<file path="src/rtl/id_ex_stage_pkg.sv">
// Shared definitions for the ID/EX stage: ALU function codes, datapath widths
// and the control bundle carried from ID into EX.
package id_ex_stage_pkg;

  localparam int unsigned N  = 32;
  localparam int unsigned RA = 5;

  typedef enum logic [2:0] {
    ALU_AND = 3'b000,
    ALU_OR  = 3'b001,
    ALU_ADD = 3'b010,
    ALU_NOP = 3'b011,
    ALU_SUB = 3'b110,
    ALU_SLT = 3'b111
  } alu_func_e;

  typedef struct packed {
    logic mem_read;
    logic mem_write;
    logic mem_to_reg;
    logic reg_write;
    logic valid;
  } ctrl_t;

endpackage

</file>
<file path="src/rtl/id_ex_stage_fwd_mux.sv">
// Operand forwarding mux for one EX source register; the MEM result beats
// the WB result, and register $0 is never forwarded.
module fwd_mux #(
  parameter int unsigned N  = 32,
  parameter int unsigned RA = 5
) (
  input  logic [RA-1:0] s,
  input  logic [N-1:0]  reg_val,
  input  logic          mem_reg_write,
  input  logic [RA-1:0] mem_rd,
  input  logic [N-1:0]  mem_val,
  input  logic          wb_reg_write,
  input  logic [RA-1:0] wb_rd,
  input  logic [N-1:0]  wb_val,
  output logic [N-1:0]  fwd_val
);

  always_comb begin
    fwd_val = reg_val;
    if (s != '0) begin
      if (mem_reg_write && (mem_rd == s)) begin
        fwd_val = mem_val;
      end else if (wb_reg_write && (wb_rd == s)) begin
        fwd_val = wb_val;
      end
    end
  end

endmodule

</file>
<file path="src/rtl/id_ex_stage.sv">
// ID/EX pipeline register with EX-side operand forwarding and load-use
// hazard detection, feeding the ALU and the EX/MEM register.
module id_ex_stage #(
  parameter int unsigned N        = id_ex_stage_pkg::N,
  parameter int unsigned RA       = id_ex_stage_pkg::RA,
  parameter logic [2:0]  NOP_FUNC = id_ex_stage_pkg::ALU_NOP
) (
  input  logic          clk,
  input  logic          rst,
  input  logic          stall,
  input  logic          flush,
  input  logic          id_valid,
  input  logic [RA-1:0] id_rs,
  input  logic [RA-1:0] id_rt,
  input  logic [RA-1:0] id_rd,
  input  logic [N-1:0]  id_rd1,
  input  logic [N-1:0]  id_rd2,
  input  logic [N-1:0]  id_imm,
  input  logic [2:0]    id_alu_func,
  input  logic          id_alu_src,
  input  logic          id_reg_dst,
  input  logic          id_mem_read,
  input  logic          id_mem_write,
  input  logic          id_mem_to_reg,
  input  logic          id_reg_write,
  input  logic          mem_reg_write,
  input  logic [RA-1:0] mem_rd,
  input  logic [N-1:0]  mem_alu_out,
  input  logic          wb_reg_write,
  input  logic [RA-1:0] wb_rd,
  input  logic [N-1:0]  wb_data,
  output logic [N-1:0]  alu_inp1,
  output logic [N-1:0]  alu_inp2,
  output logic [2:0]    alu_func,
  output logic [N-1:0]  ex_store_data,
  output logic [RA-1:0] ex_dest,
  output logic          ex_mem_read,
  output logic          ex_mem_write,
  output logic          ex_mem_to_reg,
  output logic          ex_reg_write,
  output logic          ex_valid,
  output logic          load_use_hazard
);

  import id_ex_stage_pkg::*;

  logic [RA-1:0] rs_q, rs_d;
  logic [RA-1:0] rt_q, rt_d;
  logic [RA-1:0] dest_q, dest_d;
  logic [N-1:0]  rd1_q, rd1_d;
  logic [N-1:0]  rd2_q, rd2_d;
  logic [N-1:0]  imm_q, imm_d;
  logic [2:0]    func_q, func_d;
  logic          alu_src_q, alu_src_d;
  ctrl_t         ctrl_q, ctrl_d;

  logic [N-1:0]  fwd_rs, fwd_rt;

  assign load_use_hazard = ctrl_q.valid & ctrl_q.mem_read & (dest_q != '0) &
                           ((dest_q == id_rs) | (dest_q == id_rt)) & id_valid;

  always_comb begin
    rs_d      = rs_q;
    rt_d      = rt_q;
    dest_d    = dest_q;
    rd1_d     = rd1_q;
    rd2_d     = rd2_q;
    imm_d     = imm_q;
    func_d    = func_q;
    alu_src_d = alu_src_q;
    ctrl_d    = ctrl_q;
    // flush beats stall, stall beats the hazard; both bubble causes share one path
    if (flush || (!stall && load_use_hazard)) begin
      rs_d      = '0;
      rt_d      = '0;
      dest_d    = '0;
      rd1_d     = '0;
      rd2_d     = '0;
      imm_d     = '0;
      func_d    = NOP_FUNC;
      alu_src_d = 1'b0;
      ctrl_d    = '0;
    end else if (!stall) begin
      rs_d              = id_rs;
      rt_d              = id_rt;
      dest_d            = id_reg_dst ? id_rd : id_rt;
      rd1_d             = id_rd1;
      rd2_d             = id_rd2;
      imm_d             = id_imm;
      func_d            = id_alu_func;
      alu_src_d         = id_alu_src;
      ctrl_d.mem_read   = id_mem_read;
      ctrl_d.mem_write  = id_mem_write;
      ctrl_d.mem_to_reg = id_mem_to_reg;
      ctrl_d.reg_write  = id_reg_write;
      ctrl_d.valid      = id_valid;
    end
  end

  always_ff @(posedge clk) begin
    if (rst) begin
      rs_q      <= '0;
      rt_q      <= '0;
      dest_q    <= '0;
      rd1_q     <= '0;
      rd2_q     <= '0;
      imm_q     <= '0;
      func_q    <= NOP_FUNC;
      alu_src_q <= 1'b0;
      ctrl_q    <= '0;
    end else begin
      rs_q      <= rs_d;
      rt_q      <= rt_d;
      dest_q    <= dest_d;
      rd1_q     <= rd1_d;
      rd2_q     <= rd2_d;
      imm_q     <= imm_d;
      func_q    <= func_d;
      alu_src_q <= alu_src_d;
      ctrl_q    <= ctrl_d;
    end
  end

  fwd_mux #(.N(N), .RA(RA)) u_fwd_rs (
    .s             (rs_q),
    .reg_val       (rd1_q),
    .mem_reg_write (mem_reg_write),
    .mem_rd        (mem_rd),
    .mem_val       (mem_alu_out),
    .wb_reg_write  (wb_reg_write),
    .wb_rd         (wb_rd),
    .wb_val        (wb_data),
    .fwd_val       (fwd_rs)
  );

  fwd_mux #(.N(N), .RA(RA)) u_fwd_rt (
    .s             (rt_q),
    .reg_val       (rd2_q),
    .mem_reg_write (mem_reg_write),
    .mem_rd        (mem_rd),
    .mem_val       (mem_alu_out),
    .wb_reg_write  (wb_reg_write),
    .wb_rd         (wb_rd),
    .wb_val        (wb_data),
    .fwd_val       (fwd_rt)
  );

  assign alu_inp1      = fwd_rs;
  assign alu_inp2      = alu_src_q ? imm_q : fwd_rt;
  assign alu_func      = func_q;
  assign ex_store_data = fwd_rt;
  assign ex_dest       = dest_q;
  assign ex_mem_read   = ctrl_q.mem_read;
  assign ex_mem_write  = ctrl_q.mem_write;
  assign ex_mem_to_reg = ctrl_q.mem_to_reg;
  assign ex_reg_write  = ctrl_q.reg_write;
  assign ex_valid      = ctrl_q.valid;

endmodule

</file>
<file path="config.mk">
export PLATFORM = ihp-sg13g2
export DESIGN_NAME = id_ex_stage
export DESIGN_NICKNAME = d
export VERILOG_FILES = /design/src/rtl/id_ex_stage_pkg.sv /design/src/rtl/id_ex_stage_fwd_mux.sv /design/src/rtl/id_ex_stage.sv
export SDC_FILE = /design/constraint.sdc
export NUM_CORES = 1
export LEC_CHECK = 0
export BUFFER_PORTS_ARGS = -buffer_cell sg13g2_buf_4
export CAP_MARGIN = 0
export CORE_ASPECT_RATIO = 0.8
export CORE_UTILIZATION = 47
export DETAILED_ROUTE_END_ITERATION = 6
export PLACE_DENSITY = 0.87
export SYNTH_ARGS = -nofsm -noshare
export SYNTH_HDL_FRONTEND = slang
export SYNTH_HIERARCHICAL = 1
export SYNTH_SLANG_ARGS = --single-unit
</file>
<file path="constraint.sdc">
create_clock -name clk -period 1.2 [get_ports clk]
set_input_delay 0.06 -clock clk [delete_from_list [all_inputs] [get_ports clk]]
set_output_delay 0.06 -clock clk [all_outputs]
set_load 0.01 [all_outputs]
</file>
# ---- After elaboration in Yosys (flattened, before gate mapping)
# Cells that the tools add are included.
dict set report word_totals {
  regBits 120
  inputBits 201
  output_inout_bits 110
  wordCells 43
}
dict set report classes {
  eq_ne 6
  mux 8
  bitwise_logic 5
  n_reduce_logical 11
}
# operator n
set op_table {}
lappend op_table {{$mux 32} 7}
lappend op_table {{$eq 5x5->1} 6}
lappend op_table {{$reduce_bool 5->1} 3}
lappend op_table {{$logic_and 1x1->1} 5}
lappend op_table {{$mux 5} 1}
lappend op_table {{$and 1x1->1} 4}
lappend op_table {{$reduce_or 2->1} 1}
lappend op_table {{$logic_not 1->1} 1}
lappend op_table {{$logic_or 1x1->1} 1}
lappend op_table {{$or 1x1->1} 1}

# ---- Longest topological paths before layout
# Gate-level depths: netlist of the first run.
dict set report logic_depth {
  ltp_word 7
  ltp_mapped 9
  ltp_nobuf 6
}

# ---- Modules after synthesis
# Netlist of the first run, hierarchy kept.
# mod n_inst cells_per_inst area_per_inst_um2 seq_area_each_um2
set modules_own_cells {}
lappend modules_own_cells {id_ex_stage 1 588 10503.4 5878.7}
lappend modules_own_cells {fwd_mux 2 89 1591.2 0.0}

# ---- Worst setup path after synthesis of the first run
# No wires, ideal clock.
dict set report synth_path {
  path_kind {register to output}
  startpoint {register rt_q[1]}
  endpoint {output port alu_inp2[10]}
  arrival_time_ns 1.274
  path_slack_ns -0.134
  stages_incl_launch_ff 10
  path_cell_list {dfrbpq_1 > xor2_1 > nor4_1 > nand3_1 > buf_4 > a22oi_1 > buf_8 > buf_16 > mux2_1 > mux2_1}
}
dict set report synth_between {
  elab_chain_cells 6
  word_cells_on_any_way 9
}
# item line
set synth_lines {}
lappend synth_lines {{start: declaration} id_ex_stage.sv:48} ;# logic [RA-1:0] rt_q, rt_d;
lappend synth_lines {{start signal: assignment} id_ex_stage.sv:113} ;# rt_q <= rt_d;
lappend synth_lines {{$eq 5x5->1} id_ex_stage_fwd_mux.sv:23} ;# end else if (wb_reg_write && (wb_rd == s)) begin
lappend synth_lines {{$logic_and 1x1->1} id_ex_stage_fwd_mux.sv:23}
lappend synth_lines {{$mux 32} id_ex_stage_fwd_mux.sv:23}
lappend synth_lines {{$mux 32} id_ex_stage_fwd_mux.sv:21} ;# if (mem_reg_write && (mem_rd == s)) begin
lappend synth_lines {{$mux 32 *} id_ex_stage_fwd_mux.sv:20} ;# if (s != '0) begin
lappend synth_lines {{net ex_store_data[10]} id_ex_stage.sv:35} ;# output logic [N-1:0] ex_store_data,
lappend synth_lines {{$mux 32 *} id_ex_stage.sv:149} ;# assign alu_inp2 = alu_src_q ? imm_q : fwd_rt;
lappend synth_lines {{end: declaration} id_ex_stage.sv:33} ;# output logic [N-1:0] alu_inp2,
# The timed path passes the listed nets; every way through them passes the cells marked *.

# ---- Worst setup path after layout of the first run
dict set report layout_path {
  startpoint {register rs_q[4]}
  endpoint {output port alu_inp1[17]}
}
dict set report layout_between {
  elab_chain_cells 5
  word_cells_on_any_way 8
}
# item line
set layout_lines {}
lappend layout_lines {{start: declaration} id_ex_stage.sv:47} ;# logic [RA-1:0] rs_q, rs_d;
lappend layout_lines {{start signal: assignment} id_ex_stage.sv:112} ;# rs_q <= rs_d;
lappend layout_lines {{$eq 5x5->1} id_ex_stage_fwd_mux.sv:23}
lappend layout_lines {{$logic_and 1x1->1} id_ex_stage_fwd_mux.sv:23}
lappend layout_lines {{$mux 32} id_ex_stage_fwd_mux.sv:23}
lappend layout_lines {{$mux 32} id_ex_stage_fwd_mux.sv:21}
lappend layout_lines {{$mux 32 *} id_ex_stage_fwd_mux.sv:20}
lappend layout_lines {{end: declaration} id_ex_stage.sv:32} ;# output logic [N-1:0] alu_inp1,
# Every way passes the cells marked *; elsewhere a longest branch is shown, timed or not.

==> impl_metrics.toml, run 1 <==
[run_status]
status = "complete, but fails checks"
failed_checks = "max-fanout violations, negative setup slack"

[cells_and_area]
syn_to_final_growth_pct = 86.6
design_area_um2 = 25500
n_antenna_cell = 0
num-nets-final = 1715
reg.largest.list = "imm_q x32, rd1_q x32, rd2_q x32"
drive_gt1_frac = 0.332

[worst_setup_path]
worst_setup_path_end_kind = "output port"
critPathKind = "reg2out"
cp.arrival_ns = 1.99
required_ns = 1.14
worstPathMaxFanout = 7
critPathLaunchType = "flip-flop"

[timing]
tightest_slew_ns = 0.326
setup_viol = 213
rsz0062_at_grt = "true"
fmax_mhz = 488
hold_viol = 0
skew_ns = 0.00975
layout_setup_ws_ns = -0.851
post-route-min-period_ns = 2.05
drv_fanout = 1
final_max_slew_viol_count = 0
maxSlewHeadroom = 0.870
final.period_utilization = 1.71

[clock_tree]
cts_max_level = 5
clk_pin_slew_ns = 0.03
clk_path_buf_depth = 3
cts_buffers = 49
cts_tree = "built"
clk_latency_ns = 0.37
cts_root_buffer = "buf_8"
cts.sinks = 120

[synth]
synth_compound_area_frac = 0.0828
synth_comb_area_leader = "multiplexers"
syn_avg_cell_area_um2 = 17.9
synth_xor_area_frac = 0.0318
syn_inst = 766
yosys.area_share.simple = 0.141
synth_area_um2 = 13700
yosys_warnings = 5
ys_types = 23
ys_seq_area_frac = 0.430
ys_ff_latch = 120
synthMuxAreaShare = 0.219

[detailed_routing]
drc = 0
wire_per_inst_um = 39.6
firstDrtPassIters = 5
antenna_left = 0
vias = 9654
viasPerCell = 6.35
wirelength_mm = 60.2
dr.first_iter.drc_count = 1218

[global_route]
grt_pass1_wl_mm = 72.5
overflow = 0
grt_pass1_vias = 8816
gr-usage-all-layers = 0.152
grt_start_max_net_pins = 17
grt_antenna_before_repair = 0

[die]
dieWidth_um = 226
dieArea_um2 = 42400
start_util = 0.476
core-area_um2 = 28700
ios = 311
rows = 40
die_y_um = 188
tap_cells = 0

[placed_design]
io_buffers = 310
hpwl_mm = 31.9
placed_area_um2 = 19700
place.gp.congestion = 0.617

[min_path]
hp-class = "in2reg"

[pwr]
p_sw_frac = 0.193
p_comb_frac = 0.127
p_clk_frac = 0.441
worst_ir_drop_vdd_mv = 11.2
total_power_mw = 13.1
power_frac_seq = 0.432
p_int_mw = 10.5
power.leakage_nw = 590
p_sw_mw = 2.52
pwr_density_cell_nw_per_um2 = 512

[job]
cap_violations = 0
[power by group through the flow]
stage          sequential, mW  combinational (mW)  clock, mW
6_report                 5.64                1.66       5.76
3_5_place_dp             5.66                1.16          0
4_1_cts                  5.63                1.46       5.58
3_3_place_gp             5.66                1.13          0
2_1_floorplan            5.65               0.438          0
5_1_grt                  5.64                1.72       5.94
[layer usage]
metal   up-vias  routed length, um  track usage
Metal3      844              23500        0.218
Metal5        -                104            0
Metal1     4087                  -            -
Metal4       14               6710       0.0124
Metal2     4709              29900        0.400
[synth_stat cells]
library cell / count / area [um^2]
inv_4: 1 / 10.9
xnor2_1: 4 / 58.1
inv_1: 5 / 27.2
nor4_1: 7 / 76.2
mux2_1: 165 / 2990
and2_1: 1 / 9.07
tiehi: 1 / 7.26
buf_4: 9 / 131
xor2_1: 26 / 377
nor2_1: 5 / 36.3
buf_8: 3 / 70.8
dfrbpq_1: 120 / 5880
nand2b_1: 1 / 9.07
nand2b_2: 1 / 14.5
nor3_1: 3 / 27.2
a21oi_1: 1 / 9.07
buf_16: 18 / 816
o21ai_1: 118 / 1070
buf_2: 14 / 127
nand2_1: 236 / 1710
nand3_1: 5 / 45.4
a22oi_1: 5 / 54.2
buf_1: 17 / 123
[layout by cell type (no fill, tap or decap)]
master and count:
nand2_1 236, nor3_1 1, nor2_1 4, dlygate4sd3_1 121, buf_4 301, and2_1 1, buf_16 65, nand3_1 5
nor4_1 3, o21ai_1 118, a21oi_1 1, dfrbpq_1 107, mux2_2 4, dfrbpq_2 13, inv_4 1, mux2_1 161
nor3_2 2, xnor2_1 4, xor2_1 26, buf_8 80, buf_1 88, nor4_2 4, nand2b_1 1, a22oi_1 5
inv_1 13, nand2b_2 1, nor2_2 1, buf_2 33, tiehi 120
[worst paths after layout]
check / startpoint / to / slack (ns) / cells past startpoint
max: rs_q[4] / alu_inp1[17] / -0.85 / 9
min reg2reg: rd2_q[12] / rd2_q[12] / 0.29 / 2
min: stall / alu_func[1] / 0.04 / 4
max reg2reg: ex_dest[1] / rd1_q[0] / -0.25 / 10
[stage by stage]
step	setup TNS, ns	utilization	instances	setup WS [ns]	hold WS, ns
5_1_grt	-96.76	0.889	1520	-0.883	0.0287
4_1_cts	-57.20	0.829	1498	-0.628	0.00145
3_3_place_gp	-21.10	0.684	1309	-0.292	0.229
3_5_place_dp	-23.22	0.684	1309	-0.325	0.231
6_report	-87.64	0.889	1520	-0.851	0.0353
2_1_floorplan	-3.11	-	885	-0.102	0.165
[worst max-delay path: stages (launching register included)]
cell and delay [ns]:
dfrbpq_2 0.20, xor2_1 0.15, nor4_1 0.28, nand3_1 0.17, a22oi_1 0.18, buf_2 0.15
buf_16 0.10, buf_16 0.08, mux2_1 0.19, buf_4 0.11
[cell type report]
class                           count  area [um^2]
Fill cell                         644         3200
Multi-Input combinational cell    578         6560
Tie cell                          120          871
Sequential cell                   120         5900
Clock buffer                       49         1500
Timing Repair Buffer              639        10600
Inverter                            6         38.1
Clock inverter                      8         43.5
[what timing repair did]
action	4_1_cts	5_1_grt
hold buffers	121	0
gates resized for setup	67	137
setup endpoints to repair	165	215
hold endpoints to repair	120	0
setup buffers	12	31
pin swaps	9	134
[logic make-up (layout without fill, tap and decap cells)]
logic type,after synthesis,in the layout
flops,120,120
buf+inv,67,702
xor+xnor,30,30
other cells,1,120
simple gates,259,259
compound gates,124,124
mux,165,165
Note: power is estimated with default switching activity, not from simulation.
==> run 2, diff against run 1 <==
- SETUP_SLACK_MARGIN: not set -> 0.3
- SKIP_LAST_GASP: not set -> 1
==> impl_metrics.toml, run 2 (synthesized netlist as in run 1, its figures left out) <==
[run_status]
status = "complete, but fails checks"
failed_checks = "max-fanout violations, negative setup slack"

[cells_and_area]
fill_cells = 722
n_antenna_cell = 0
num-nets-final = 1720
syn_to_final_growth_pct = 84.2
drive_gt1_frac = 0.333
final_common_cell = "buf_4"
final_cell_mix = "buf_4 (307), nand2_1 (236), mux2_1 (162), dlygate4sd3_1 (121), tiehi (120)"
fin_util = 0.877
reg.largest.list = "imm_q x32, rd1_q x32, rd2_q x32"
design_area_um2 = 25200

[detailed_routing]
firstDrtPassIters = 5
drc = 0
wire_per_inst_um = 38.1
vias = 9445
dr.first_iter.drc_count = 927
wirelength_mm = 58.0
antenna_left = 0
viasPerCell = 6.19

[timing]
rsz0062_at_grt = "true"
maxSlewHeadroom = 0.906
final.period_utilization = 1.71
skew_ns = 0.00854
final_max_slew_viol_count = 0
fmax_mhz = 487
setup_viol = 217
drv_fanout = 1
layout_setup_ws_ns = -0.853
hold_viol = 0
post-route-min-period_ns = 2.05
tightest_slew_ns = 0.235

[placed_design]
io_buffers = 310
placed_area_um2 = 19500
place_ws_ns = -0.335
hpwl_mm = 31.8
place.gp.congestion = 0.608

[pwr]
total_power_mw = 12.9
p_comb_frac = 0.124
p_sw_mw = 2.44
p_clk_frac = 0.441
power_frac_seq = 0.436
p_int_mw = 10.5
p_sw_frac = 0.188
power.leakage_nw = 590
worst_ir_drop_vdd_mv = 8.99
pwr_density_cell_nw_per_um2 = 513

[global_route]
overflow = 0
grt_pass1_vias = 8977
use_metal2 = 0.412
grt.metal4_usage = 0.0153
gr-usage-all-layers = 0.158
grt_pass1_wl_mm = 74.7
grt_antenna_before_repair = 0
grt_use_metal3 = 0.225
grt-busiest-layer = "Metal2"
grt_start_max_net_pins = 17

[worst_setup_path]
critPathLaunchType = "flip-flop"
worstPathMaxFanout = 8
worst_setup_path_end_kind = "output port"
crit_start = "rt_q[0]"
required_ns = 1.14
reg2reg_from = "ex_dest[1]"
critPathKind = "reg2out"
cp.arrival_ns = 1.99

[clock_tree]
cts_root_buffer = "buf_8"
clk_latency_ns = 0.37
clk_path_buf_depth = 3
cts_max_level = 5
cts_buffers = 49
cts.sinks = 120
clk_pin_slew_ns = 0.03
cts_tree = "built"

[job]
cap_violations = 0

[die]
dieArea_um2 = 42400
start_util = 0.476
ios = 311
tap_cells = 0
core-area_um2 = 28700
die_y_um = 188
rows = 40
dieWidth_um = 226

[min_path]
hp-class = "in2reg"
min_from = "id_rt[4]"
run 2: cell types whose count changed in the layout (fill, tap and decap cells not counted), sizes merged:
cell,delta
buf,+5
run 2: per-stage QoR:
step                      TNS, ns  hold slack, ns  std cells
after global placement     -14.61           0.236       1295
after CTS                  -61.43        0.000794       1508
after detailed placement   -22.29           0.240       1300
final                     -102.84          0.0474       1525
after global routing      -115.06          0.0289       1525
after floorplan             -3.11           0.172        885
run 2: routing by layer:
| layer | part of all wire | wire, um |
|---|---|---|
| Metal5 | 0.0014 | 79 |
| Metal4 | 0.12 | 7210 |
| Metal3 | 0.39 | 22500 |
| Metal2 | 0.49 | 28300 |
run 2: final timing paths:
check,endpoint,slack (ns),cells after the start
hold / removal,ex_dest[4],0.05,4
setup reg to reg,rd1_q[7],-0.37,12
hold reg to reg,rd1_q[14],0.28,2
setup / recovery,alu_inp2[8],-0.85,10
run 2: what timing repair did:
action                     in CTS  in global routing
hold endpoints to repair      119                  1
pin swaps                      26                 40
setup endpoints to repair     218                221
hold buffers                  120                  1
resized for setup             112                 72
setup buffers                  31                 16
run 2: final cells by class:
class                   count  area, um^2  share of cell area
inverters                   6        38.1             0.00151
clock inverters             8        43.5             0.00173
repair buffers            644       10300               0.408
flip-flops and latches    120        5900               0.234
multi-input cells         578        6570               0.260
clock buffers              49        1500              0.0597
tie cells                 120         871              0.0345
run 2: power by group through the flow:
| stage | Sequential [mW] | Combinational, mW | Clock (mW) |
|---|---|---|---|
| final | 5.64 | 1.60 | 5.70 |
| after global routing | 5.64 | 1.67 | 5.90 |
| after CTS | 5.63 | 1.43 | 5.59 |
| after detailed placement | 5.67 | 1.13 | 0 |
| after global placement | 5.66 | 1.11 | 0 |
| after floorplan | 5.65 | 0.443 | 0 |
run 2: critical path, cell delays in order (launching register included):
cell      delay [ns]
dfrbpq_2        0.20
xor2_1          0.14
nor4_2          0.19
nand3_1         0.17
buf_2           0.15
buf_8           0.10
buf_8           0.09
mux2_1          0.13
mux2_1          0.18
mux2_1          0.17
buf_4           0.10
